This design was run with a modified .lib file in place of the original IHP SG13G2 PDK's. Gate delays, capacitances and power were changed (see the excerpt below), so these are not the results of the original IHP SG13G2. The PDK's .lef, .gds and wire RC files are unchanged.

===== config.mk =====
export PLATFORM = ihp-sg13g2
export DESIGN_NAME = multicycle_control_flat
export DESIGN_NICKNAME = d
export VERILOG_FILES = /design/src/rtl/multicycle_control_if.sv /design/src/rtl/multicycle_control.sv /design/src/flat_wrapper.sv
export SDC_FILE = /design/constraint.sdc
export NUM_CORES = 1
export LEC_CHECK = 0
export BUFFER_PORTS_ARGS = -buffer_cell sg13g2_buf_1
export CORE_AREA = 20 20 83 86
export DETAILED_ROUTE_END_ITERATION = 16
export DIE_AREA = 0 0 103 106
export GPL_TIMING_DRIVEN = 0
export LIB_FILES = /design/modified/sg13g2_stdcell_typ_1p20V_25C.lib
export PLACE_DENSITY = 0.69
export SYNTH_ARGS = -nofsm -noshare
export SYNTH_HDL_FRONTEND = slang
export SYNTH_SLANG_ARGS = --single-unit

===== constraint.sdc =====
create_clock -name clk -period 3.1 [get_ports clk]
set_input_delay 0.31 -clock clk [delete_from_list [all_inputs] [get_ports clk]]
set_output_delay 0.31 -clock clk [all_outputs]
set_load 0.05 [all_outputs]

===== src/rtl/multicycle_control_if.sv =====
// Control/datapath bundle for the LEGv8 multi-cycle control FSM.
// master = control unit (drives strobes/selects), slave = datapath side.
interface multicycle_control_if #(
    parameter int CNT_W = 32
);
    logic [10:0]      opcode;
    logic             zero;
    logic             memReady;
    logic [2:0]       aluOP;
    logic             aluSrcA;
    logic [1:0]       aluSrcB;
    logic             pcWrite;
    logic             pcSrc;
    logic             irWrite;
    logic             iOrD;
    logic             memRead;
    logic             memWrite;
    logic             regWrite;
    logic             memToReg;
    logic             reg2Loc;
    logic             illegal;
    logic [3:0]       state;
    logic [CNT_W-1:0] instRetired;

    modport master (
        input  opcode, zero, memReady,
        output aluOP, aluSrcA, aluSrcB, pcWrite, pcSrc, irWrite, iOrD,
               memRead, memWrite, regWrite, memToReg, reg2Loc, illegal,
               state, instRetired
    );

    modport slave (
        output opcode, zero, memReady,
        input  aluOP, aluSrcA, aluSrcB, pcWrite, pcSrc, irWrite, iOrD,
               memRead, memWrite, regWrite, memToReg, reg2Loc, illegal,
               state, instRetired
    );
endinterface


===== src/rtl/multicycle_control.sv =====
// Multi-cycle control FSM for the 64-bit LEGv8 datapath (fetch/decode/execute/mem/wb).
// Optional retired-instruction counter enabled by defining CTRL_PERF_COUNT_EN.
module multicycle_control #(
    parameter int CNT_W = 32
) (
    input  logic                 clk,
    input  logic                 rst_n,
    multicycle_control_if.master bus
);

    typedef enum logic [3:0] {
        S_IDLE     = 4'd0,
        S_FETCH    = 4'd1,
        S_DECODE   = 4'd2,
        S_EXEC_R   = 4'd3,
        S_WB_R     = 4'd4,
        S_EXEC_MEM = 4'd5,
        S_MEM_RD   = 4'd6,
        S_WB_MEM   = 4'd7,
        S_MEM_WR   = 4'd8,
        S_BRANCH   = 4'd9,
        S_JUMP     = 4'd10,
        S_TRAP     = 4'd11
    } state_e;

    typedef enum logic [3:0] {
        I_ADD, I_SUB, I_AND, I_ORR, I_LDUR, I_STUR, I_CBZ, I_B, I_ILL
    } inst_e;

    state_e state, state_nxt;
    inst_e  inst;

    function automatic inst_e decode_op(input logic [10:0] op);
        inst_e r;
        case (op)
            11'b10001011000: r = I_ADD;
            11'b11001011000: r = I_SUB;
            11'b10001010000: r = I_AND;
            11'b10101010000: r = I_ORR;
            11'b11111000010: r = I_LDUR;
            11'b11111000000: r = I_STUR;
            default: begin
                if (op[10:3] == 8'b10110100)    r = I_CBZ;
                else if (op[10:5] == 6'b000101) r = I_B;
                else                            r = I_ILL;
            end
        endcase
        return r;
    endfunction

    function automatic logic [2:0] rtype_aluop(input inst_e i);
        logic [2:0] r;
        case (i)
            I_SUB:   r = 3'b001;
            I_AND:   r = 3'b010;
            I_ORR:   r = 3'b011;
            default: r = 3'b000;
        endcase
        return r;
    endfunction

    assign inst      = decode_op(bus.opcode);
    assign bus.state = state;

    always_ff @(posedge clk or negedge rst_n) begin
        if (!rst_n) state <= S_IDLE;
        else        state <= state_nxt;
    end

    // Moore decode; only FETCH's load strobes and BRANCH's pcWrite look at inputs.
    always_comb begin
        state_nxt    = state;
        bus.aluOP    = 3'b000;
        bus.aluSrcA  = 1'b0;
        bus.aluSrcB  = 2'b00;
        bus.pcWrite  = 1'b0;
        bus.pcSrc    = 1'b0;
        bus.irWrite  = 1'b0;
        bus.iOrD     = 1'b0;
        bus.memRead  = 1'b0;
        bus.memWrite = 1'b0;
        bus.regWrite = 1'b0;
        bus.memToReg = 1'b0;
        bus.reg2Loc  = 1'b0;
        bus.illegal  = 1'b0;
        case (state)
            S_IDLE: state_nxt = S_FETCH;
            S_FETCH: begin
                bus.memRead = 1'b1;
                bus.aluSrcB = 2'b01;
                if (bus.memReady) begin
                    bus.irWrite = 1'b1;
                    bus.pcWrite = 1'b1;
                    state_nxt   = S_DECODE;
                end
            end
            S_DECODE: begin
                bus.aluSrcB = 2'b11;
                bus.reg2Loc = (inst == I_STUR) || (inst == I_CBZ);
                case (inst)
                    I_ADD, I_SUB, I_AND, I_ORR: state_nxt = S_EXEC_R;
                    I_LDUR, I_STUR:             state_nxt = S_EXEC_MEM;
                    I_CBZ:                      state_nxt = S_BRANCH;
                    I_B:                        state_nxt = S_JUMP;
                    default:                    state_nxt = S_TRAP;
                endcase
            end
            S_EXEC_R: begin
                bus.aluSrcA = 1'b1;
                bus.aluOP   = rtype_aluop(inst);
                state_nxt   = S_WB_R;
            end
            S_WB_R: begin
                bus.regWrite = 1'b1;
                state_nxt    = S_FETCH;
            end
            S_EXEC_MEM: begin
                bus.aluSrcA = 1'b1;
                bus.aluSrcB = 2'b10;
                bus.reg2Loc = (inst == I_STUR);
                state_nxt   = (inst == I_STUR) ? S_MEM_WR : S_MEM_RD;
            end
            S_MEM_RD: begin
                bus.memRead = 1'b1;
                bus.iOrD    = 1'b1;
                if (bus.memReady) state_nxt = S_WB_MEM;
            end
            S_WB_MEM: begin
                bus.regWrite = 1'b1;
                bus.memToReg = 1'b1;
                state_nxt    = S_FETCH;
            end
            S_MEM_WR: begin
                bus.memWrite = 1'b1;
                bus.iOrD     = 1'b1;
                bus.reg2Loc  = 1'b1;
                if (bus.memReady) state_nxt = S_FETCH;
            end
            S_BRANCH: begin
                bus.aluSrcA = 1'b1;
                bus.reg2Loc = 1'b1;
                bus.aluOP   = 3'b100;
                bus.pcSrc   = 1'b1;
                bus.pcWrite = bus.zero;
                state_nxt   = S_FETCH;
            end
            S_JUMP: begin
                bus.pcWrite = 1'b1;
                bus.pcSrc   = 1'b1;
                state_nxt   = S_FETCH;
            end
            S_TRAP: begin
                bus.illegal = 1'b1;
                state_nxt   = S_TRAP;
            end
            default: state_nxt = S_IDLE;
        endcase
    end

`ifdef CTRL_PERF_COUNT_EN
    logic [CNT_W-1:0] cnt;
    logic             retire;

    // Final cycle of every instruction; TRAP never retires.
    always_comb begin
        retire = 1'b0;
        case (state)
            S_WB_R, S_WB_MEM, S_BRANCH, S_JUMP: retire = 1'b1;
            S_MEM_WR:                           retire = bus.memReady;
            default:                            retire = 1'b0;
        endcase
    end

    always_ff @(posedge clk or negedge rst_n) begin
        if (!rst_n)      cnt <= '0;
        else if (retire) cnt <= cnt + CNT_W'(1);
    end

    assign bus.instRetired = cnt;
`else
    assign bus.instRetired = '0;
`endif

endmodule


===== src/flat_wrapper.sv =====
// flat-port wrapper written by rule: the top's interface ports become plain ports
module multicycle_control_flat 
#(
    parameter int CNT_W = 32
)
  (clk, rst_n, bus_opcode, bus_zero, bus_memReady, bus_aluOP, bus_aluSrcA, bus_aluSrcB, bus_pcWrite, bus_pcSrc, bus_irWrite, bus_iOrD, bus_memRead, bus_memWrite, bus_regWrite, bus_memToReg, bus_reg2Loc, bus_illegal, bus_state, bus_instRetired);
  multicycle_control_if #(.CNT_W(CNT_W)) bus_i ();
  input  logic clk;
  input  logic rst_n;
  input wire logic [$bits(bus_i.opcode)-1:0] bus_opcode;
  input wire logic [$bits(bus_i.zero)-1:0] bus_zero;
  input wire logic [$bits(bus_i.memReady)-1:0] bus_memReady;
  output wire logic [$bits(bus_i.aluOP)-1:0] bus_aluOP;
  output wire logic [$bits(bus_i.aluSrcA)-1:0] bus_aluSrcA;
  output wire logic [$bits(bus_i.aluSrcB)-1:0] bus_aluSrcB;
  output wire logic [$bits(bus_i.pcWrite)-1:0] bus_pcWrite;
  output wire logic [$bits(bus_i.pcSrc)-1:0] bus_pcSrc;
  output wire logic [$bits(bus_i.irWrite)-1:0] bus_irWrite;
  output wire logic [$bits(bus_i.iOrD)-1:0] bus_iOrD;
  output wire logic [$bits(bus_i.memRead)-1:0] bus_memRead;
  output wire logic [$bits(bus_i.memWrite)-1:0] bus_memWrite;
  output wire logic [$bits(bus_i.regWrite)-1:0] bus_regWrite;
  output wire logic [$bits(bus_i.memToReg)-1:0] bus_memToReg;
  output wire logic [$bits(bus_i.reg2Loc)-1:0] bus_reg2Loc;
  output wire logic [$bits(bus_i.illegal)-1:0] bus_illegal;
  output wire logic [$bits(bus_i.state)-1:0] bus_state;
  output wire logic [$bits(bus_i.instRetired)-1:0] bus_instRetired;
  assign bus_i.opcode = bus_opcode;
  assign bus_i.zero = bus_zero;
  assign bus_i.memReady = bus_memReady;
  assign bus_aluOP = bus_i.aluOP;
  assign bus_aluSrcA = bus_i.aluSrcA;
  assign bus_aluSrcB = bus_i.aluSrcB;
  assign bus_pcWrite = bus_i.pcWrite;
  assign bus_pcSrc = bus_i.pcSrc;
  assign bus_irWrite = bus_i.irWrite;
  assign bus_iOrD = bus_i.iOrD;
  assign bus_memRead = bus_i.memRead;
  assign bus_memWrite = bus_i.memWrite;
  assign bus_regWrite = bus_i.regWrite;
  assign bus_memToReg = bus_i.memToReg;
  assign bus_reg2Loc = bus_i.reg2Loc;
  assign bus_illegal = bus_i.illegal;
  assign bus_state = bus_i.state;
  assign bus_instRetired = bus_i.instRetired;
  multicycle_control #(.CNT_W(CNT_W)) u_core (.clk(clk), .rst_n(rst_n), .bus(bus_i));
endmodule

===== ihp-sg13g2_excerpts/config.mk =====
# Some lines of ihp-sg13g2/config.mk
# A value set with ?= is a default, which the design's own settings replace.
export DONT_USE_CELLS += \
sg13g2_lgcp_1 \
sg13g2_sighold \
sg13g2_slgcp_1 \
sg13g2_dfrbp_2
export IO_PLACER_V ?= Metal2
export IO_PLACER_H ?= Metal3
export CORE_MARGIN ?= 17.5
export PLACE_DENSITY ?= 0.65
export MIN_ROUTING_LAYER    ?= Metal2
export MAX_ROUTING_LAYER    ?= Metal5

===== ihp-sg13g2_excerpts/tech.lef =====
# Some lines of ihp-sg13g2/lef/sg13g2_tech.lef
LAYER Metal2
  TYPE ROUTING ;
  DIRECTION VERTICAL ;
  PITCH 0.48 ;
  WIDTH 0.20 ;
END Metal2
LAYER Metal3
  TYPE ROUTING ;
  DIRECTION HORIZONTAL ;
  PITCH 0.42 ;
  WIDTH 0.20 ;
END Metal3
LAYER Metal4
  TYPE ROUTING ;
  DIRECTION VERTICAL ;
  PITCH 0.48 ;
  WIDTH 0.20 ;
END Metal4
LAYER Metal5
  TYPE ROUTING ;
  DIRECTION HORIZONTAL ;
  PITCH 0.42 ;
  WIDTH 0.20 ;
END Metal5
# Some lines of ihp-sg13g2/lef/sg13g2_stdcell.lef
SITE CoreSite
  CLASS CORE ;
  SIZE 0.48 BY 3.78 ;
END CoreSite

===== ihp-sg13g2_excerpts/setRC.tcl =====
# Some lines of ihp-sg13g2/setRC.tcl
# Resistance in kohm and capacitance in pF, per um of wire. Final timing uses extracted values instead.
set_layer_rc -layer Metal2 -resistance 2.53519E-03 -capacitance 1.69121E-04
set_layer_rc -layer Metal3 -resistance 1.54329E-03 -capacitance 1.82832E-04
set_layer_rc -layer Metal4 -resistance 6.31424E-04 -capacitance 1.66454E-04
set_layer_rc -layer Metal5 -resistance 6.84051E-04 -capacitance 8.57431E-05
set_wire_rc -signal -resistance 2.07259E-03 -capacitance 1.73072E-04
set_wire_rc -clock -resistance 2.48603E-03 -capacitance 1.44812E-04

===== ihp-sg13g2_excerpts/modified/cells.lib =====
/* Modified .lib (not the original IHP SG13G2 values) */
/* An excerpt, not the whole library; the values are the modified ones that the flow read. Cells:
   for some kinds of gate, the type with the most total area after synthesis of run 1. Some cells of
   the worst setup path after synthesis of run 1 are included. Some of that path's arcs have their
   delay table, with only the index points near the path's slews and loads. The other tables are
   samples, cut to their first index points. Other cells, attributes and tables are omitted. */
/* /design/modified/sg13g2_stdcell_typ_1p20V_25C.lib (modified) */
library (sg13g2_stdcell_typ_1p20V_25C) {
  delay_model : table_lookup;
  capacitive_load_unit (1,pf);
  leakage_power_unit : "1pW";
  time_unit : "1ns";
  voltage_unit : "1V";
  nom_voltage : 1.2;
  power_lut_template (POWER_7x7ds1) {
    variable_1 : input_transition_time;
    variable_2 : total_output_net_capacitance;
  }
  lu_table_template (TIMING_DELAY_7x7ds1) {
    variable_1 : input_net_transition;
    variable_2 : total_output_net_capacitance;
  }
  power_lut_template (passive_POWER_7x1ds1) {
    variable_1 : input_transition_time;
  }
  cell (sg13g2_a21oi_1) {
    area : 9.072;
    cell_leakage_power : 165.992;
    pin (Y) {
      direction : "output";
      function : "!((A1*A2)+B1)";
      max_capacitance : 0.3;
      timing () {
        related_pin : "A1";
        timing_sense : negative_unate;
        timing_type : combinational;
        cell_rise (TIMING_DELAY_7x7ds1) {
          index_1 ("0.0186, 0.0966");
          index_2 ("0.001, 0.0234");
          values ( \
            "0.0637979, 0.243036", \
            "0.098801, 0.28718" \
          );
        }
      }
    }
    pin (A1) {
      direction : "input";
      capacitance : 0.0029235;
      rise_capacitance : 0.00289634;
      fall_capacitance : 0.00295066;
    }
    pin (A2) {
      direction : "input";
      capacitance : 0.00295801;
      rise_capacitance : 0.00300295;
      fall_capacitance : 0.00291307;
    }
    pin (B1) {
      direction : "input";
      capacitance : 0.00279194;
      rise_capacitance : 0.00286034;
      fall_capacitance : 0.00272356;
    }
  }
  cell (sg13g2_and2_1) {
    area : 9.072;
    cell_leakage_power : 115.592;
    pin (X) {
      direction : "output";
      function : "(A*B)";
      max_capacitance : 0.3;
      timing () {
        related_pin : "A";
        timing_sense : positive_unate;
        timing_type : combinational;
        cell_rise (TIMING_DELAY_7x7ds1) {
          index_1 ("0.0186, 0.0966, 0.174");
          index_2 ("0.001, 0.0234, 0.039");
          values ( \
            "0.0868497, 0.176957, 0.234208", \
            "0.129018, 0.220401, 0.277552", \
            "0.15669, 0.249155, 0.306603" \
          );
        }
      }
    }
    pin (A) {
      direction : "input";
      capacitance : 0.00236458;
      rise_capacitance : 0.00236626;
      fall_capacitance : 0.00236289;
    }
    pin (B) {
      direction : "input";
      capacitance : 0.00235859;
      rise_capacitance : 0.00240823;
      fall_capacitance : 0.00230895;
    }
  }
  cell (sg13g2_buf_1) {
    area : 7.2576;
    cell_leakage_power : 180.92;
    pin (X) {
      direction : "output";
      function : "A";
      max_capacitance : 0.3;
      internal_power () {
        related_pin : "A";
        rise_power (POWER_7x7ds1) {
          index_1 ("0.0186, 0.0966");
          index_2 ("0.001, 0.0234");
          values ( \
            "0.00760018, 0.00814548", \
            "0.00723926, 0.00768622" \
          );
        }
      }
    }
    pin (A) {
      direction : "input";
      capacitance : 0.00210495;
      rise_capacitance : 0.00213224;
      fall_capacitance : 0.00207767;
    }
  }
  cell (sg13g2_buf_8) {
    area : 23.5872;
    pin (X) {
      direction : "output";
      function : "A";
      max_capacitance : 2.4;
      timing () {
        related_pin : "A";
        timing_sense : positive_unate;
        timing_type : combinational;
        cell_rise (TIMING_DELAY_7x7ds1) {
          index_1 ("0.0966, 0.174, 0.3294, 0.6408");
          index_2 ("0.001, 0.1872, 0.312");
          values ( \
            "0.116161, 0.207942, 0.262152", \
            "0.146662, 0.240877, 0.294971", \
            "0.190767, 0.290516, 0.344172", \
            "0.251576, 0.363175, 0.415959" \
          );
        }
      }
    }
    pin (A) {
      direction : "input";
      capacitance : 0.00796618;
      rise_capacitance : 0.00809923;
      fall_capacitance : 0.00783313;
    }
  }
  cell (sg13g2_dfrbpq_1) {
    area : 48.9888;
    cell_leakage_power : 449.254;
    pin (Q) {
      direction : "output";
      function : "IQ";
      max_capacitance : 0.3;
      timing () {
        related_pin : "CLK";
        timing_sense : non_unate;
        timing_type : rising_edge;
        cell_rise (TIMING_DELAY_7x7ds1) {
          index_1 ("0.0186, 0.0966, 0.174");
          index_2 ("0.039, 0.0648");
          values ( \
            "0.278116, 0.353579", \
            "0.318291, 0.393378", \
            "0.345105, 0.420181" \
          );
        }
      }
    }
    pin (CLK) {
      direction : "input";
      capacitance : 0.00332362;
      rise_capacitance : 0.00356322;
      fall_capacitance : 0.00304408;
      internal_power () {
        rise_power (passive_POWER_7x1ds1) {
          index_1 ("0.0186, 0.0966");
          values ( \
            "0.0121515, 0.0117266" \
          );
        }
      }
    }
    pin (D) {
      direction : "input";
      capacitance : 0.00170354;
      rise_capacitance : 0.00169144;
      fall_capacitance : 0.00171566;
    }
    pin (RESET_B) {
      direction : "input";
      capacitance : 0.00610399;
      rise_capacitance : 0.00611591;
      fall_capacitance : 0.00609406;
    }
    ff (IQ,IQN) {
      clear : "RESET_B'";
      clocked_on : "CLK";
      next_state : "D";
    }
  }
  cell (sg13g2_inv_1) {
    area : 5.4432;
    cell_leakage_power : 47.8824;
    pin (Y) {
      direction : "output";
      function : "!(A)";
      max_capacitance : 0.3;
      timing () {
        related_pin : "A";
        timing_sense : negative_unate;
        timing_type : combinational;
        cell_rise (TIMING_DELAY_7x7ds1) {
          index_1 ("0.0186, 0.0966");
          index_2 ("0.001, 0.0234, 0.039");
          values ( \
            "0.0203591, 0.0840479, 0.126856", \
            "0.0394351, 0.126105, 0.170619" \
          );
        }
      }
    }
    pin (A) {
      direction : "input";
      capacitance : 0.00289612;
      rise_capacitance : 0.00294839;
      fall_capacitance : 0.00284387;
    }
  }
  cell (sg13g2_mux2_1) {
    area : 18.144;
    cell_leakage_power : 261.119;
    pin (X) {
      direction : "output";
      function : "(!S*A0)+(S*A1)";
      max_capacitance : 0.3;
      timing () {
        related_pin : "A0";
        timing_sense : positive_unate;
        timing_type : combinational;
        cell_rise (TIMING_DELAY_7x7ds1) {
          index_1 ("0.0186, 0.0966");
          index_2 ("0.001, 0.0234, 0.039");
          values ( \
            "0.0847611, 0.160528, 0.208152", \
            "0.122863, 0.198986, 0.246714" \
          );
        }
      }
    }
    pin (A0) {
      direction : "input";
      capacitance : 0.0030308;
      rise_capacitance : 0.00307708;
      fall_capacitance : 0.00298451;
    }
    pin (A1) {
      direction : "input";
      capacitance : 0.00314422;
      rise_capacitance : 0.00319032;
      fall_capacitance : 0.00309813;
    }
    pin (S) {
      direction : "input";
      capacitance : 0.00550484;
      rise_capacitance : 0.00555528;
      fall_capacitance : 0.00545439;
    }
  }
  cell (sg13g2_nand2b_1) {
    area : 9.072;
    cell_leakage_power : 208.361;
    pin (Y) {
      direction : "output";
      function : "!(!A_N*B)";
      max_capacitance : 0.3;
    }
    pin (A_N) {
      direction : "input";
      capacitance : 0.00251124;
      rise_capacitance : 0.00254475;
      fall_capacitance : 0.00247773;
    }
    pin (B) {
      direction : "input";
      capacitance : 0.00338841;
      rise_capacitance : 0.00352096;
      fall_capacitance : 0.00325588;
    }
  }
  cell (sg13g2_nand3_1) {
    area : 9.072;
    pin (Y) {
      direction : "output";
      function : "!(A*B*C)";
      max_capacitance : 0.3;
      timing () {
        related_pin : "C";
        timing_sense : negative_unate;
        timing_type : combinational;
        cell_fall (TIMING_DELAY_7x7ds1) {
          index_1 ("0.0186, 0.0966, 0.174");
          index_2 ("0.001, 0.0234");
          values ( \
            "0.0725819, 0.244492", \
            "0.105274, 0.284179", \
            "0.126859, 0.317732" \
          );
        }
      }
    }
    pin (A) {
      direction : "input";
      capacitance : 0.00322534;
      rise_capacitance : 0.00326563;
      fall_capacitance : 0.00318506;
    }
    pin (B) {
      direction : "input";
      capacitance : 0.00337063;
      rise_capacitance : 0.0034887;
      fall_capacitance : 0.00325256;
    }
    pin (C) {
      direction : "input";
      capacitance : 0.00333667;
      rise_capacitance : 0.00347228;
      fall_capacitance : 0.00320106;
    }
  }
  cell (sg13g2_nor2_1) {
    area : 7.2576;
    cell_leakage_power : 79.6066;
    pin (Y) {
      direction : "output";
      function : "!(A+B)";
      max_capacitance : 0.3;
      internal_power () {
        related_pin : "B";
        rise_power (POWER_7x7ds1) {
          index_1 ("0.0186, 0.0966");
          index_2 ("0.001, 0.0234, 0.039");
          values ( \
            "0.00223291, 0.00265055, 0.00265306", \
            "0.00214952, 0.00239736, 0.00243286" \
          );
        }
      }
    }
    pin (A) {
      direction : "input";
      capacitance : 0.00370963;
      rise_capacitance : 0.00367486;
      fall_capacitance : 0.0037444;
    }
    pin (B) {
      direction : "input";
      capacitance : 0.00356125;
      rise_capacitance : 0.00365118;
      fall_capacitance : 0.00347131;
    }
  }
  cell (sg13g2_nor2b_1) {
    area : 9.072;
    pin (Y) {
      direction : "output";
      function : "!(A+!B_N)";
      max_capacitance : 0.3;
      timing () {
        related_pin : "A";
        timing_sense : negative_unate;
        timing_type : combinational;
        cell_rise (TIMING_DELAY_7x7ds1) {
          index_1 ("0.0966, 0.174");
          index_2 ("0.039, 0.0648, 0.108");
          values ( \
            "0.455147, 0.685965, 1.07173", \
            "0.509189, 0.739356, 1.12495" \
          );
        }
      }
    }
    pin (A) {
      direction : "input";
      capacitance : 0.00356665;
      rise_capacitance : 0.0036568;
      fall_capacitance : 0.00347649;
    }
    pin (B_N) {
      direction : "input";
      capacitance : 0.00276443;
      rise_capacitance : 0.00280128;
      fall_capacitance : 0.0027276;
    }
  }
  cell (sg13g2_nor3_1) {
    area : 9.072;
    pin (Y) {
      direction : "output";
      function : "!(A+B+C)";
      max_capacitance : 0.3;
      timing () {
        related_pin : "C";
        timing_sense : negative_unate;
        timing_type : combinational;
        cell_rise (TIMING_DELAY_7x7ds1) {
          index_1 ("0.0966, 0.174, 0.3294");
          index_2 ("0.001, 0.0234");
          values ( \
            "0.123888, 0.442246", \
            "0.149416, 0.489253", \
            "0.185116, 0.581965" \
          );
        }
      }
    }
    pin (A) {
      direction : "input";
      capacitance : 0.0036734;
      rise_capacitance : 0.00362356;
      fall_capacitance : 0.00372322;
    }
    pin (B) {
      direction : "input";
      capacitance : 0.00368716;
      rise_capacitance : 0.00367543;
      fall_capacitance : 0.00369889;
    }
    pin (C) {
      direction : "input";
      capacitance : 0.00353649;
      rise_capacitance : 0.00363094;
      fall_capacitance : 0.00344203;
    }
  }
  cell (sg13g2_o21ai_1) {
    area : 9.072;
    cell_leakage_power : 113.976;
    pin (Y) {
      direction : "output";
      function : "!((A1+A2)*B1)";
      max_capacitance : 0.3;
      timing () {
        related_pin : "A1";
        timing_sense : negative_unate;
        timing_type : combinational;
        cell_rise (TIMING_DELAY_7x7ds1) {
          index_1 ("0.0186, 0.0966");
          index_2 ("0.001, 0.0234");
          values ( \
            "0.0741941, 0.248226", \
            "0.105837, 0.284196" \
          );
        }
      }
    }
    pin (A1) {
      direction : "input";
      capacitance : 0.00316926;
      rise_capacitance : 0.00325633;
      fall_capacitance : 0.00308218;
    }
    pin (A2) {
      direction : "input";
      capacitance : 0.00314016;
      rise_capacitance : 0.00331589;
      fall_capacitance : 0.00296444;
    }
    pin (B1) {
      direction : "input";
      capacitance : 0.00301705;
      rise_capacitance : 0.00310164;
      fall_capacitance : 0.00293246;
    }
  }
  cell (sg13g2_or3_1) {
    area : 12.7008;
    cell_leakage_power : 131.677;
    pin (X) {
      direction : "output";
      function : "(A+B+C)";
      max_capacitance : 0.3;
      timing () {
        related_pin : "A";
        timing_sense : positive_unate;
        timing_type : combinational;
        cell_rise (TIMING_DELAY_7x7ds1) {
          index_1 ("0.0186, 0.0966");
          index_2 ("0.001, 0.0234, 0.039");
          values ( \
            "0.0794044, 0.162602, 0.216366", \
            "0.129694, 0.213377, 0.267091" \
          );
        }
      }
    }
    pin (A) {
      direction : "input";
      capacitance : 0.0031909;
      rise_capacitance : 0.00320392;
      fall_capacitance : 0.0031779;
    }
    pin (B) {
      direction : "input";
      capacitance : 0.00310898;
      rise_capacitance : 0.00315419;
      fall_capacitance : 0.00306378;
    }
    pin (C) {
      direction : "input";
      capacitance : 0.00295579;
      rise_capacitance : 0.00307425;
      fall_capacitance : 0.00283734;
    }
  }
  cell (sg13g2_tielo) {
    area : 7.2576;
    cell_leakage_power : 93.1353;
    pin (L_LO) {
      direction : "output";
      function : "0";
    }
  }
  cell (sg13g2_xnor2_1) {
    area : 14.5152;
    cell_leakage_power : 173.343;
    pin (Y) {
      direction : "output";
      function : "!(A^B)";
      max_capacitance : 0.3;
      timing () {
        related_pin : "A";
        timing_sense : non_unate;
        timing_type : combinational;
        cell_rise (TIMING_DELAY_7x7ds1) {
          index_1 ("0.0186, 0.0966, 0.174");
          index_2 ("0.001, 0.0234");
          values ( \
            "0.0679951, 0.233019", \
            "0.102422, 0.273229", \
            "0.123809, 0.307959" \
          );
        }
      }
    }
    pin (A) {
      direction : "input";
      capacitance : 0.00556557;
      rise_capacitance : 0.00559843;
      fall_capacitance : 0.00553271;
    }
    pin (B) {
      direction : "input";
      capacitance : 0.00503743;
      rise_capacitance : 0.00505851;
      fall_capacitance : 0.00501634;
    }
  }
}

# results with the modified .lib
After elaboration in Yosys (flattened, before gate mapping)
Memory sizes are Yosys's and may differ from the RTL's.
Cells that the tools add are included.
- add/subtract/negate cells: 0
- $mul: 0
- div/mod/pow operators: 0
- order comparisons: 0
- eq/ne operators: 27
- shift operators: 0
- muxes and demuxes: 24
- bitwise operators: 0
- reduce and logical (&&, ||, !) cells: 10
- operator list (cell ; count):
    == test 11 bit (second input constant) ; 6
    case mux 4 bit (8 select lines) ; 1
    two-way mux 4 bit ; 7
    == test 4 x 3 -> 1 bit (second input constant) ; 6
    case mux 4 bit (6 select lines) ; 1
    == test 4 x 2 -> 1 bit (second input constant) ; 4
    == test 4 bit (second input constant) ; 4
    case mux 2 bit (3 select lines) ; 2
    two-way mux 1 bit ; 10
    OR reduction 2 bit ; 5
    == test 4 x 1 -> 1 bit (second input constant) ; 2
    == test 8 bit (second input constant) ; 1
    == test 6 x 3 -> 1 bit (second input constant) ; 1
    != test 2 bit (second input constant) ; 3
    case mux 1 bit (3 select lines) ; 2
    case mux 3 bit (2 select lines) ; 1
    OR reduction 5 bit ; 1
    logical NOT 4 bit ; 1
    AND reduction 3 bit ; 1
    OR reduction 3 bit ; 1
    logical OR 1 bit ; 1
- register bits: 4
- latch bits: 0
- memory bits (writable): 0
- bits in read-only memories: 32
- bits of input ports: 15
- logic and storage cells: 63
- memories: 1
- memories (memory ; words ; width ; read ports ; clocked after memory_dff ; wr ports ; line ; source):
    (no name shown) ; 8 ; 4 ; 1 ; 0 ; 0 ; multicycle_control.sv:100 ; case (inst)

Logic depth before layout (Yosys ltp)
Gate-level depths: netlist of run 1.
- depth in word-level cells: 7
- gate-level depth with buffers: 6
- mapped depth without buffers: 5

Worst setup path after synthesis of run 1
Ideal clock, no wire load.
- path type: register to output
- start: register u_core.state[1], in the netlist u_core.bus.state[1]
- end: output port bus_aluOP[1]
- arrival time: 1572 ps
- setup slack: 1218 ps
- cell stages (with the launch flop): 6
- path buffers: 1
- cell sequence: dfrbpq_1 buf_8 nand2_1 nor3_1 nand3_1 nor2b_1
- longest elaborated chain between the ends: 2
- elaborated cells between the ends (all ways): 3
- those cells by class: 2 x eq/ne; 1 x mux
- RTL lines (what ; line ; source):
    start: declaration ; multicycle_control.sv:30 ; state_e state, state_nxt;
    start signal: assignment ; multicycle_control.sv:67 ; else state <= state_nxt;
    == test 4 bit / == test 4 x 2 -> 1 bit (equally long branches) ; multicycle_control.sv:86 ; case (state)
    case mux 3 bit (2 select lines) (*) ; multicycle_control.sv:86 ;
    end: declaration ; flat_wrapper.sv:13 ; output wire logic [$bits(bus_i.aluOP)-1:0] bus_aluOP;
Every way passes the cells marked *; elsewhere a longest branch is shown, timed or not.

Worst setup path in the final report of run 1
- start: register u_core.state[2], in the netlist u_core.bus.state[2]
- end: output port bus_reg2Loc
- longest elaborated chain between the ends: 3
- elaborated cells between the ends (all ways): 6
- those cells by class: 4 x eq/ne; 1 x mux; 1 x reduce/logical
- RTL lines (what ; line ; source):
    == test 4 bit ; multicycle_control.sv:86 ;
    OR reduction 2 bit (no source line) ; -- ;
    case mux 1 bit (3 select lines) (*) ; multicycle_control.sv:86 ;
    end: declaration ; flat_wrapper.sv:24 ; output wire logic [$bits(bus_i.reg2Loc)-1:0] bus_reg2Loc;
Marks and branches as above.

Cells and area after synthesis of run 1, for the excerpt's cell types
- instances and area (cell ; count ; total area (µm²)):
    buf_1 ; 33 ; 239.5
    dfrbpq_1 ; 4 ; 196.0
    nor2_1 ; 14 ; 101.6
    nand2b_1 ; 9 ; 81.6
    o21ai_1 ; 9 ; 81.6
    a21oi_1 ; 7 ; 63.5
    or3_1 ; 4 ; 50.8
    and2_1 ; 4 ; 36.3
    nand3_1 ; 4 ; 36.3
    nor2b_1 ; 4 ; 36.3
    nor3_1 ; 4 ; 36.3
    inv_1 ; 5 ; 27.2
    buf_8 ; 1 ; 23.6
    mux2_1 ; 1 ; 18.1
    xnor2_1 ; 1 ; 14.5
    tielo ; 1 ; 7.3
    types not in the excerpt (14) ; 31 ; 322.8
    all cells ; 136 ; 1373.3

Worst setup path after synthesis of run 1, arc by arc
Ideal clock, no wire load.
- path type: register to output
- clock arrival at the launching flip-flop: 0.0000 ns
- arc by arc (cell ; arc ; edges ; input transition (ns) ; load capacitance (pF) ; cell delay (ns)):
    dfrbpq_1 ; CLK to Q ; rise to rise ; 0.0000 ; 0.0581 ; 0.3245
    buf_8 ; A to X ; rise to rise ; 0.2543 ; 0.0386 ; 0.1890
    nand2_1 ; B to Y ; rise to fall ; 0.0530 ; 0.0133 ; 0.1270
    nor3_1 ; C to Y ; fall to rise ; 0.1734 ; 0.0035 ; 0.1867
    nand3_1 ; C to Y ; rise to fall ; 0.1656 ; 0.0062 ; 0.1685
    nor2b_1 ; A to Y ; fall to rise ; 0.1286 ; 0.0500 ; 0.5758
- arrival time: 1.5716 ns
- required time: 2.7900 ns
- setup slack: 1.2184 ns

# results with the modified .lib
==> results of run 1 <==
through the flow:
stage / power, mW / hold slack (ns)
2_1_floorplan: 0.631 / 0.412
4_1_cts: 0.803 / 0.430
6_report: 0.804 / 0.430
5_1_grt: 0.858 / 0.424
3_3_place_gp: 0.745 / 0.603
3_5_place_dp: 0.764 / 0.607
routing by layer:
layer,vias up,share of wire (%)
Metal1,535,-
Metal2,388,54
Metal3,2,46
Metal4,0,0.12
Metal5,-,0
cell usage in the layout, fill, tap and decap left out:
master / n
sg13g2_nor3_2: 1
sg13g2_o21ai_1: 9
sg13g2_and2_1: 4
sg13g2_xnor2_1: 1
sg13g2_dfrbpq_1: 4
sg13g2_nor2b_2: 2
sg13g2_inv_1: 5
sg13g2_a21oi_2: 2
sg13g2_mux2_1: 1
sg13g2_nor2b_1: 4
sg13g2_nor3_1: 4
sg13g2_a21oi_1: 7
sg13g2_nor2_2: 1
sg13g2_nand2_1: 9
sg13g2_nand4_1: 3
sg13g2_nand3_1: 4
sg13g2_nand2b_1: 9
sg13g2_and3_1: 2
sg13g2_buf_2: 5
sg13g2_or2_1: 1
sg13g2_buf_1: 71
sg13g2_inv_2: 1
sg13g2_nor2_1: 14
sg13g2_buf_8: 1
sg13g2_a22oi_1: 4
sg13g2_a221oi_1: 1
sg13g2_or3_1: 4
sg13g2_nand3b_1: 1
sg13g2_tielo: 32
sg13g2_a21o_1: 1
final cells by class:
cell class	count	area share, %
multi-input combinational	89	44.9
inverter	6	1.81
tie	32	12.2
clock buffer	3	1.43
timing repair buffer	38	14.5
sequential	4	10.3
buffer	36	14.8
worst max-delay path, stage by stage, from the launching register on:
cell,delay (ns)
sg13g2_dfrbpq_1,0.23
sg13g2_buf_2,0.14
sg13g2_buf_1,0.20
sg13g2_nand2b_1,0.20
sg13g2_nor2_1,0.30
sg13g2_a22oi_1,0.16
sg13g2_o21ai_1,0.13
sg13g2_buf_1,0.29
cell usage after synthesis, types with 2 or more instances:
cell,n,area [um^2]
sg13g2_or3_1,4,50.8
sg13g2_o21ai_1,9,81.6
sg13g2_nand2_1,9,65.3
sg13g2_a21oi_2,2,29.0
sg13g2_buf_2,2,18.1
sg13g2_inv_1,5,27.2
sg13g2_dfrbpq_1,4,196
sg13g2_a21oi_1,7,63.5
sg13g2_nor2_1,14,102
sg13g2_nor2b_1,4,36.3
sg13g2_and2_1,4,36.3
sg13g2_nand3_1,4,36.3
sg13g2_and3_1,2,25.4
sg13g2_buf_1,33,240
sg13g2_nor2b_2,2,25.4
sg13g2_a22oi_1,4,43.4
sg13g2_nand2b_1,9,81.6
sg13g2_nand4_1,3,32.7
sg13g2_nor3_1,4,36.3
power by group:
part | internal (mW) | total, mW | switching (mW)
Sequential | 0.120 | 0.140 | 0.0193
Clock | 0.0251 | 0.0382 | 0.0130
Combinational | 0.221 | 0.626 | 0.405
cell families (layout without fill, tap and decap cells):
group                     after synthesis  in the layout  synth area share [%]
buffers and inverters                  42             83                  23.0
DFF                                     4              4                  14.3
muxes                                   1              1                  1.32
AOI/OAI and AO/OA                      24             24                  17.8
and+or+nand+nor                        63             63                  42.0
xor gates and xnor gates                1              1                  1.06
other                                   1             32                 0.528
worst max-delay path by stage:
stage                    to           startpoint  slack, ns  cells past startpoint
6_report        bus_reg2Loc  u_core.bus.state[2]       0.97                      7
4_1_cts         bus_reg2Loc  u_core.bus.state[1]       0.96                      8
3_5_place_dp    bus_reg2Loc  u_core.bus.state[1]       1.16                      8
3_3_place_gp    bus_reg2Loc        bus_opcode[0]       1.26                      7
2_1_floorplan  bus_aluOP[1]  u_core.bus.state[1]       1.22                      5
5_1_grt         bus_reg2Loc  u_core.bus.state[1]       0.77                      8
==> results, run 1 <==
- The register with the most flip-flops in the layout has 4 of them.
- The via count of the first global-routing pass came to 997.
- The share of the clock period used by the worst path is 68.8%.
- The top flip-flop cell by instance count after synthesis is sg13g2_dfrbpq_1.
- The CTS tree is done.
- The quantity of gates resized following cts is 0.
- Power spread over the standard cell area amounts to 423 mW/mm^2.
- For this run, the number of Yosys warnings is 1.
- The floorplan has 16 rows.
- The core area is 0.00377 mm^2.
- The count of buffers added by post-CTS timing repair for setup is 0.
- During I/O placement, the number of pins put on the boundary was 67.
- The total of hold buffers inserted after clock tree synthesis is 0.
- The via density per instance is 4.45.
- Measured against its own limit, the worst slew margin works out to 88.0%.
- The wire length of the first global-routing pass is 6370 um.
- Counting tap cells, the placed design contains a total of 205 instances.
- The layer carrying the most global-route usage is Metal2.
- The detailed-routed wire length on Metal4 is 5 um.
- The utilization after layout is 50.4%.
- The number of max-slew violations in the final report came to 0.
- The number of antenna violations at the first check in global routing is 0.
- After global routing the overflow that remains totals 0.
- Static timing analysis puts the maximum clock frequency at 469 MHz.
- The largest registers in the layout are u_core.bus.state (4).
- The CTS sink count is 4.
- The worst path needs 2.13 ns of the cycle, external delays included.
- The net count of the finished layout is 225.
- u_core.bus.state holds more flip-flops than any other register.
- The tool flagged a number of max-cap violations equal to 0.
- Dividing the synthesized area by the synthesized cell count gives 10.1 um^2.
- The clock skew is 0.00495 ns.
- The data arrival at the endpoint of the critical path is 1.82 ns.
- Of all nets on the critical path, the largest fanout is 8.
- The total placed instance area is 0.00187 mm^2.
- The number of cells on the worst reg-to-reg path is 7.
- Before CTS, the worst setup slack after placement is 1.16 ns.
- The count of fill cells added during filler insertion is 252.
- The total area of multi-input combinational cells is 855 um^2.
- After detailed routing, the total wire length is 4050 um.
- The pre-antenna-repair detailed-routing pass consisted of 4 iterations.
- For this run, design rule violations remaining after detail routing come to 0.
- The fraction of the yosys area taken by sequential cells is 14.3%.
- The routed wirelength normalized by instance count is 19.5 um.
- The number of distinct library cell variants in the gate-level netlist after synthesis is 30.
- The total die area is 0.0109 mm^2.
- The clock latency reported for the late side of the worst-skew pair is 0.17 ns.
- The die outline height is 106 um.
- The end of the worst register-to-register path is u_core.bus.state[2].
- The final number of setup-violating endpoints is 0.
- Summed over all failing endpoints, the final setup total negative slack is 0 ns.
- The cell area after layout is 0.00190 mm^2.
- The congestion estimate from routability-driven global placement came to 0.572.
- The DRC marker count from the first detailed-route iteration is 67.
- The flow inserted 0 tap cells.
- 0 antenna diodes ended up in the layout.
- The die width is 103 um.
- The worst setup path is launched from a register.
- After synthesis the cells add up to 0.00137 mm^2.
- The run finished with clean final reports.
- The maximum buffer depth of the clock tree is 2.
- In this run the number of H-tree levels came out at 1.
- The required time at the worst-slack endpoint is 2.79 ns.
- The clock root buffer is sg13g2_buf_2.
- Clock-pin slew was measured on the worst setup and hold paths at 0.04 ns.
- The highest ir drop seen on vdd is 3000 uV.
- For this configuration, the core starts out at a cell density of 36.4%.
- Entering global routing, the biggest net connects 9 pins.
- The placed wire-length estimate is 3680 um.
- The final count of hold timing violations is 0.
- Setup repair after global routing left no endpoint under its margin.
- The share of post-route cells with drive strength above 1 is 6.25%.
- The count of nets left with antenna violations once routing finished came out at 0.
- In this run the worst hold path is classified as in2async.
- The global-route track usage on Metal3 is 8.06%.
- The via count of the routed design is 925.
- The aggregate global-route resource usage is 5.18%.
- In this run the critical register-to-register path is launched from u_core.bus.state[1].
- STA classifies the critical path endpoint as a primary output.
- For flop-to-flop paths, the worst setup slack is 1.56 ns.
- The total routed wire length on the Metal2 layer is 2170 um.
- The synthesized design contains 4 register bits.
- The critical path start-end classification is reg2out.
- The quantity of I/O buffers inserted on ports is 34.
- In the detailed route, the total length drawn on Metal3 is 1880 um.
- Summed over all cells, the static leakage comes to 190 nW.
- The relative area change from synthesis to final layout is 38.4%.
- TritonCTS created 3 clock buffers.
- The Metal2 capacity usage during global routing is 13.5%.
- The number of max-fanout violations in the final report was 0.
- Setup slack closes at 0.966 ns.
- The sequential cell area is 196 um^2.
- The synthesized instance count is 136.
- Once layout is complete, the cells apart from fillers number 208.
- For the pin with the worst max-slew slack, the measured transition is 0.300 ns.
- For this run, global-route usage on Metal4 was measured as 0%.
Note: power is estimated with default switching activity, not from simulation.
==> inputs of run 2 (changes only) <==
- PLACE_DENSITY: 0.69 -> 0.71
- clock period: 3.1 -> 1.7 ns (I/O delays scaled with it)
# results with the modified .lib
==> run 2 against run 1 <==
  * First-iteration DRC count is 7.5% lower
  * Highest routed layer unchanged
  * Non-clock buffer count grew 7
  * Global-route usage down 0.087 points
  * Worst setup slack worse by 0.89 ns
  * Critical path type unchanged
  * Clock-buffer cell count is 1 higher
  * Flip-flop and latch count unchanged
  * Critical path depth unchanged
==> results, run 2 (same netlist as run 1, synthesis figures left out) <==
- The flip-flop count of the largest register after layout is 4.
- The via count of the first global-routing pass is 1,003.
- In the finished design, the share of the clock period the worst path needs comes to 95.6%.
- The floorplan step defined a die boundary enclosing 0.0109 mm^2.
- Setup slack on the critical path of the routed design comes to 0.0748 ns.
- The reported leakage power is 172 nW.
- Static timing analysis puts the maximum clock frequency at 615 MHz.
- The share of post-route cells with drive strength above 1 is 13.9%.
- Leaving out fill and tap cells, the most frequent cell in the layout is sg13g2_buf_1.
- The type of destination of the critical path is a primary output.
- Measured along the x axis, the die boundary spans 103 um.
- For the worst setup path, the data arrival time is 1.46 ns.
- The CTS sink count is 4.
- Entering global routing, the biggest net connects 9 pins.
- The clock latency reported for the late side of the worst-skew pair is 0.18 ns.
- The number of max-slew violations in the final report came to 0.
- Setup violations remaining at the end of the flow were counted as 0.
- The worst slack at placement is -0.0826 ns.
- The routed layout has 993 vias.
- The run finished with clean final reports.
- In this run the standard cell core region covers 0.00377 mm^2.
- The highest ir drop seen on vdd is 3780 uV.
- Data on the critical path is required at its endpoint by 1.53 ns.
- The number of detailed-route iterations in the first pass is 4.
- The number of cells on the worst reg-to-reg path is 9.
- The path class of the tightest hold or removal check is in2async.
- The highest fanout seen on the critical path is 8.
- The CTS tree is done.
- TritonCTS created 3 clock buffers.
- In this run the core area contains 16 standard-cell rows.
- Global routing finished with a remaining overflow of 0.
- Across the routed clock network, the largest skew measured is 0.00479 ns.
- The tool flagged a number of max-cap violations equal to 0.
- The largest registers in the layout are u_core.bus.state (4).
- CTS built an H-tree with a depth of 1.
- STA classifies the critical path startpoint as a register.
- At the pin with the least slew margin, the transition time is 0.301 ns.
- The count of fill cells added during filler insertion is 262.
- The end point of the critical path is bus_reg2Loc.
- In this run the tightest slew margin relative to its limit is 88.0%.
- The flow inserted 0 tap cells.
- For this run, design rule violations remaining after detail routing come to 0.
- The initial cell density of the core is 36.4%.
- In this run the count of I/O pins placed on the die edge is 67.
- From synthesis to final layout, the design area changed by 49.8%.
- The maximum buffer depth of the clock tree is 2.
- The aggregate global-route resource usage is 5.10%.
- The first global-routing pass estimated 6190 um of wire.
- Summing internal, switching and leakage power gives 1.61 mW.
- Using the TritonRoute via totals, the vias-per-cell ratio works out to 4.60.
- The routed wirelength normalized by instance count is 19.0 um.
- In this run the vertical extent of the chip is 106 um.
- The reg2reg setup slack is 0.24 ns.
- The time the final worst path needs with I/O delays and setup is 1.63 ns.
- The clock root buffer is sg13g2_buf_2.
- The clock input transition at the sequential cells of the worst setup and hold paths is 0.05 ns.
- The number of antenna violations at the first check in global routing is 0.
- The DRC marker count from the first detailed-route iteration is 62.
- The placed wire-length estimate is 3550 um.
- For this run, the post-layout net count is 232.
- The number of max-fanout violations in the final report is 0.
- The quantity of I/O buffers inserted on ports is 34.
- The most flop-heavy register is u_core.bus.state.
- In this run the power density over the cells is 784 mW/mm^2.
- The final cell count without fillers is 216.
- The post-placement cell count is 205.
- The end of the worst register-to-register path is u_core.bus.state[2].
- Wires add up to 4110 um.
- The final weighted congestion of routability-driven global placement is 0.553.
- The critical path is of the reg2out type.
- The antenna violation net count after detailed routing is 0.
- The final count of hold timing violations came to 0.
- The worst register-to-register path begins at u_core.bus.state[1].
- The antenna diode count is 0.
- The worst hold margin is 0.284 ns.
- In this run the worst setup path begins at u_core.bus.state[1].
- The top cell types in the final layout, fill and taps aside, are sg13g2_buf_1 (69), sg13g2_tielo (32), sg13g2_nor2_1 (13).
==> run 2: metal layers <==
layer | GRT usage, % | up-vias | wire [um]
Metal3 | 8.62 | 34 | 2090
Metal1 | - | 550 | -
Metal4 | 0 | 0 | 135
Metal2 | 12.3 | 409 | 1880
Metal5 | 0 | - | 0
==> run 2: power breakdown <==
part | total [mW] | internal (mW) | switching [mW]
combinational | 1.27 | 0.505 | 0.766
clock | 0.0816 | 0.0545 | 0.0269
sequential | 0.261 | 0.224 | 0.0369
==> run 2: stage by stage <==
| step | setup TNS [ns] | area (um^2) | util, % |
|---|---|---|---|
| 6_report | 0 | 2060 | 54.5 |
| 5_1_grt | -0.0398 | 2060 | 54.5 |
| 4_1_cts | 0 | 2000 | 52.9 |
| 3_5_place_dp | -0.204 | 1890 | 50.0 |
| 3_3_place_gp | 0 | 1860 | 49.2 |
| 2_1_floorplan | -0.0314 | 1610 | - |
==> run 2: worst min-delay path by stage <==
stage	startpoint	endpoint	slack [ns]	cells past startpoint
final	rst_n	u_core.bus.state[1]	0.28	1
after global routing	rst_n	u_core.bus.state[1]	0.28	1
after CTS	rst_n	u_core.bus.state[1]	0.28	1
after detailed placement	rst_n	u_core.bus.state[2]	0.47	1
after global placement	rst_n	u_core.bus.state[2]	0.47	1
after floorplan	rst_n	u_core.bus.state[0]	0.27	0
==> run 2: area by class of cell <==
type,instances,area (um^2),share of cell area [%]
Buffer,36,287,13.9
Clock buffer,4,34.5,1.68
Inverter,6,36.3,1.76
Multi-Input combinational cell,89,873,42.4
Sequential cell,4,200,9.70
Tie cell,32,232,11.3
Timing Repair Buffer,45,396,19.2
==> run 2: repair_timing <==
| item | CTS | global route |
|---|---|---|
| pin swaps | 2 | 3 |
| hold buffers | 0 | 0 |
| setup buffers | 3 | 4 |
| gates resized for setup | 14 | 8 |
| gates cloned | 0 | 0 |
| endpoints found under the setup margin | 8 | 7 |
==> run 2: critical path, stage by stage, from the launching register on <==
cell	delay (ns)
sg13g2_dfrbpq_1	0.21
sg13g2_buf_8	0.10
sg13g2_buf_8	0.10
sg13g2_nor2b_2	0.19
sg13g2_and2_1	0.18
sg13g2_a22oi_1	0.12
sg13g2_o21ai_1	0.19
sg13g2_buf_8	0.17
==> inputs of run 3 (changes only) <==
- SLEW_MARGIN: not set -> 10
- clock period: 1.7 -> 1.3 ns (I/O delays scaled with it)
# results with the modified .lib
==> run 3 against run 2 <==
  * The flow now finishes with violations (negative setup slack)
  * First-iteration DRC count increased by 90%
  * Worst hold slack lost 0.046 ns
  * Via count rose by 12%
  * Sequential share of layout area shrank 2.0 points
  * Die area unchanged
  * Clock-buffer cell count decreased by 1
  * Clock skew grew 0.0020 ns
  * Utilization rose by 16 points
  * Critical path type unchanged
  * Critical endpoint unchanged
==> results, run 3 (same netlist as run 1, synthesis figures left out) <==
- The number of detailed-route iterations in the first pass is 4.
- The critical path start-end classification is reg2out.
- The startpoint of the most critical register-to-register path is u_core.bus.state[1].
- The number of buffers inserted during clock tree synthesis is 3.
- STA classifies the critical path startpoint as a register.
- Registers are responsible for 11.5% of the overall power.
- For the final database, setup skew stands at 0.00681 ns.
- The pin count of the biggest net entering global routing is 9.
- The checks that failed: negative setup slack.
- The repair_antennas step left the layout with diodes totalling 0.
- The net count of the finished layout is 252.
- Excluding fillers, the count of instances in the completed layout stands at 235.
- The flip-flop count of the largest register after layout is 4.
- The finished cells cover 0.00265 mm^2.
- The clock group share of total power is 3.0%.
- TritonCTS built the clock tree.
- In this run the number of H-tree levels came out at 1.
- The number of cells on the worst reg-to-reg path is 7.
- Summed over all failing endpoints, the final setup total negative slack is -1.37 ns.
- The number of buffers and inverters on the critical path is 1.
- The worst path in the final design needs a cycle of 1.52 ns, including I/O delays and setup.
- The internal portion of the total power is 1.81 mW.
- For this block, wires on Metal2 add up to 2660 um.
- The clock net in this run drives a total of 4 sinks.
- Hold is met by 0.238 ns.
- The via density per instance is 4.75.
- The number of max-slew violations in the final report is 0.
- For the worst setup path, the data required time is 1.17 ns.
- After layout, the worst setup slack is -0.224 ns.
- The via count of the first global-routing pass is 1,067.
- Measured against its own limit, the worst slew margin works out to 88.6%.
- Before CTS, the worst setup slack after placement is -0.443 ns.
- In this run, placement finished with an instance count of 205.
- Relative to the synthesized area, the layout overhead comes to 92.6%.
- The cell with the largest stage delay on the worst path is sg13g2_nor2_1.
- The initial cell density of the core is 36.4%.
- The power dissipated by switching net loads is 1.32 mW.
- The floorplan step defined a core boundary enclosing 0.00377 mm^2.
- The number of max-fanout violations in the final report is 0.
- The clock reaches the later pin of the worst-skew pair after 0.18 ns.
- CTS placed an instance of sg13g2_buf_2 at the clock tree root.
- The final number of setup-violating endpoints is 11.
- Setup repair after global routing could not meet its margin everywhere.
- For this design the ratio of total power to cell area is 1180 mW/mm^2.
- After detailed routing, the number of remaining DRC violations is 0.
- The type of destination of the critical path is a primary output.
- After clock tree synthesis, the clock-pin slew on the worst setup and hold paths is 0.04 ns.
- The antenna violation net count after detailed routing is 0.
- The placed wire-length estimate is 3530 um.
- The flow ran to the end, but the final reports show violations.
- The data arrival at the endpoint of the critical path is 1.39 ns.
- The DRC marker count from the first detailed-route iteration is 118.
- The total of hold buffers inserted after clock tree synthesis is 0.
- The maximum buffer depth of the clock tree is 2.
- The die outline height is 106 um.
- Static timing analysis puts the maximum clock frequency at 656 MHz.
- The routed wire length is 5050 um.
- The register with the most flip-flops in the final layout is u_core.bus.state.
- Counting buffers and inverters, the worst setup path is 5 cells deep.
- Dividing the detail-routed wire length by the instance count gives 21.5 um.
- The count of fill cells added during filler insertion is 200.
- The aggregate global-route resource usage is 5.89%.
- The top cell types in the final layout, fill and taps aside, are sg13g2_buf_1 (72), sg13g2_tielo (32), sg13g2_buf_8 (20).
- The kind of cell with the highest combined delay on the critical path is simple AND/OR/NAND/NOR gates.
- The number of tap instances is 0.
- The tightest min-delay check is of the in2async type.
- The total overflow left after global routing is 0.
- The routed design uses 168 um of Metal4 wire.
- The top routing layer in use is Metal4.
- The total placed instance area is 0.00193 mm^2.
- The worst-case IR drop observed on VDD is 6180 uV.
- The final count of hold timing violations is 0.
- The floorplan has 16 rows.
- The wire length of the first global-routing pass is 7030 um.
- The slew at the pin with the worst max-slew slack is 0.285 ns.
- The switching power share of the total is 42.1%.
- The leading cell type in the layout, fill and taps excluded is sg13g2_buf_1.
- In this run the worst path has a maximum fanout of 4.
- Routability-driven placement finished with a final weighted congestion of 0.574.
- Summed over all nets, wire length on Metal3 after detailed routing comes to 2220 um.
- The die width is 103 um.
- The share of the clock period used by the worst path is 117%.
- The total power consumption of the routed design is 3.13 mW.
- The total die area is 0.0109 mm^2.
- The most critical setup path has its startpoint at u_core.bus.state[3].
- The largest registers in the layout are u_core.bus.state (4).
- Traced cell by cell, the critical path runs through nor2_1 > and2_1 > a22oi_1 > o21ai_1 > buf_8.
- During placement, the flow inserted port buffers numbering 34.
- Across the run, the number of max-cap violations was 0.
- The via count of the routed design is 1,117.
- Per report_power, the combinational group accounts for 85.5% of the total.
- The number of antenna violations at the first check in global routing is 0.
- The number of I/O pins is 67.
- The reported leakage power is 144 nW.
- The post-route netlist has 27.7% of its cells at a drive strength greater than 1.
- For this run, the share of the core covered by cells in the final layout is 70.1%.
- For this run, the slowest stage of the critical path takes 0.25 ns.
run 3: changes by cell type in the layout (fill, tap and decap cells not counted), sizes merged:
cell and change:
buf +19
run 3: power by group through the flow:
stage	logic (mW)	registers [mW]	clock network [mW]
4_1_cts	2.21	0.357	0.0918
5_1_grt	2.80	0.363	0.101
6_report	2.68	0.359	0.0931
2_1_floorplan	1.14	0.441	0
3_3_place_gp	1.51	0.349	0
3_5_place_dp	1.55	0.350	0
run 3: routing by layer:
| layer | vias to the layer above | global-route usage, % |
|---|---|---|
| Metal5 | - | 0 |
| Metal4 | 0 | 0.368 |
| Metal1 | 594 | - |
| Metal3 | 28 | 9.05 |
| Metal2 | 495 | 15.1 |
run 3: area by class of cell:
type	instances	area [um^2]	area share [%]
Tie cell	32	232	8.78
Multi-Input combinational cell	89	951	35.9
Buffer	35	287	10.8
Inverter	6	36.3	1.37
Timing Repair Buffer	66	909	34.4
Clock buffer	3	27.2	1.03
Sequential cell	4	203	7.68
run 3: worst paths after layout:
| path | slack [ns] | endpoint |
|---|---|---|
| max | -0.22 | bus_reg2Loc |
| min | 0.24 | u_core.bus.state[0] |
| max reg2reg | -0.10 | u_core.bus.state[1] |
| min reg2reg | 0.56 | u_core.bus.state[0] |
| max in group asynchronous | 1.03 | u_core.bus.state[2] |
| min in group clk | 0.37 | u_core.bus.state[3] |
run 3: repair_timing:
item	4_1_cts	5_1_grt
pin swaps	8	13
setup endpoints to repair	20	20
hold endpoints to repair	0	0
setup buffers	22	13
resized for setup	57	32
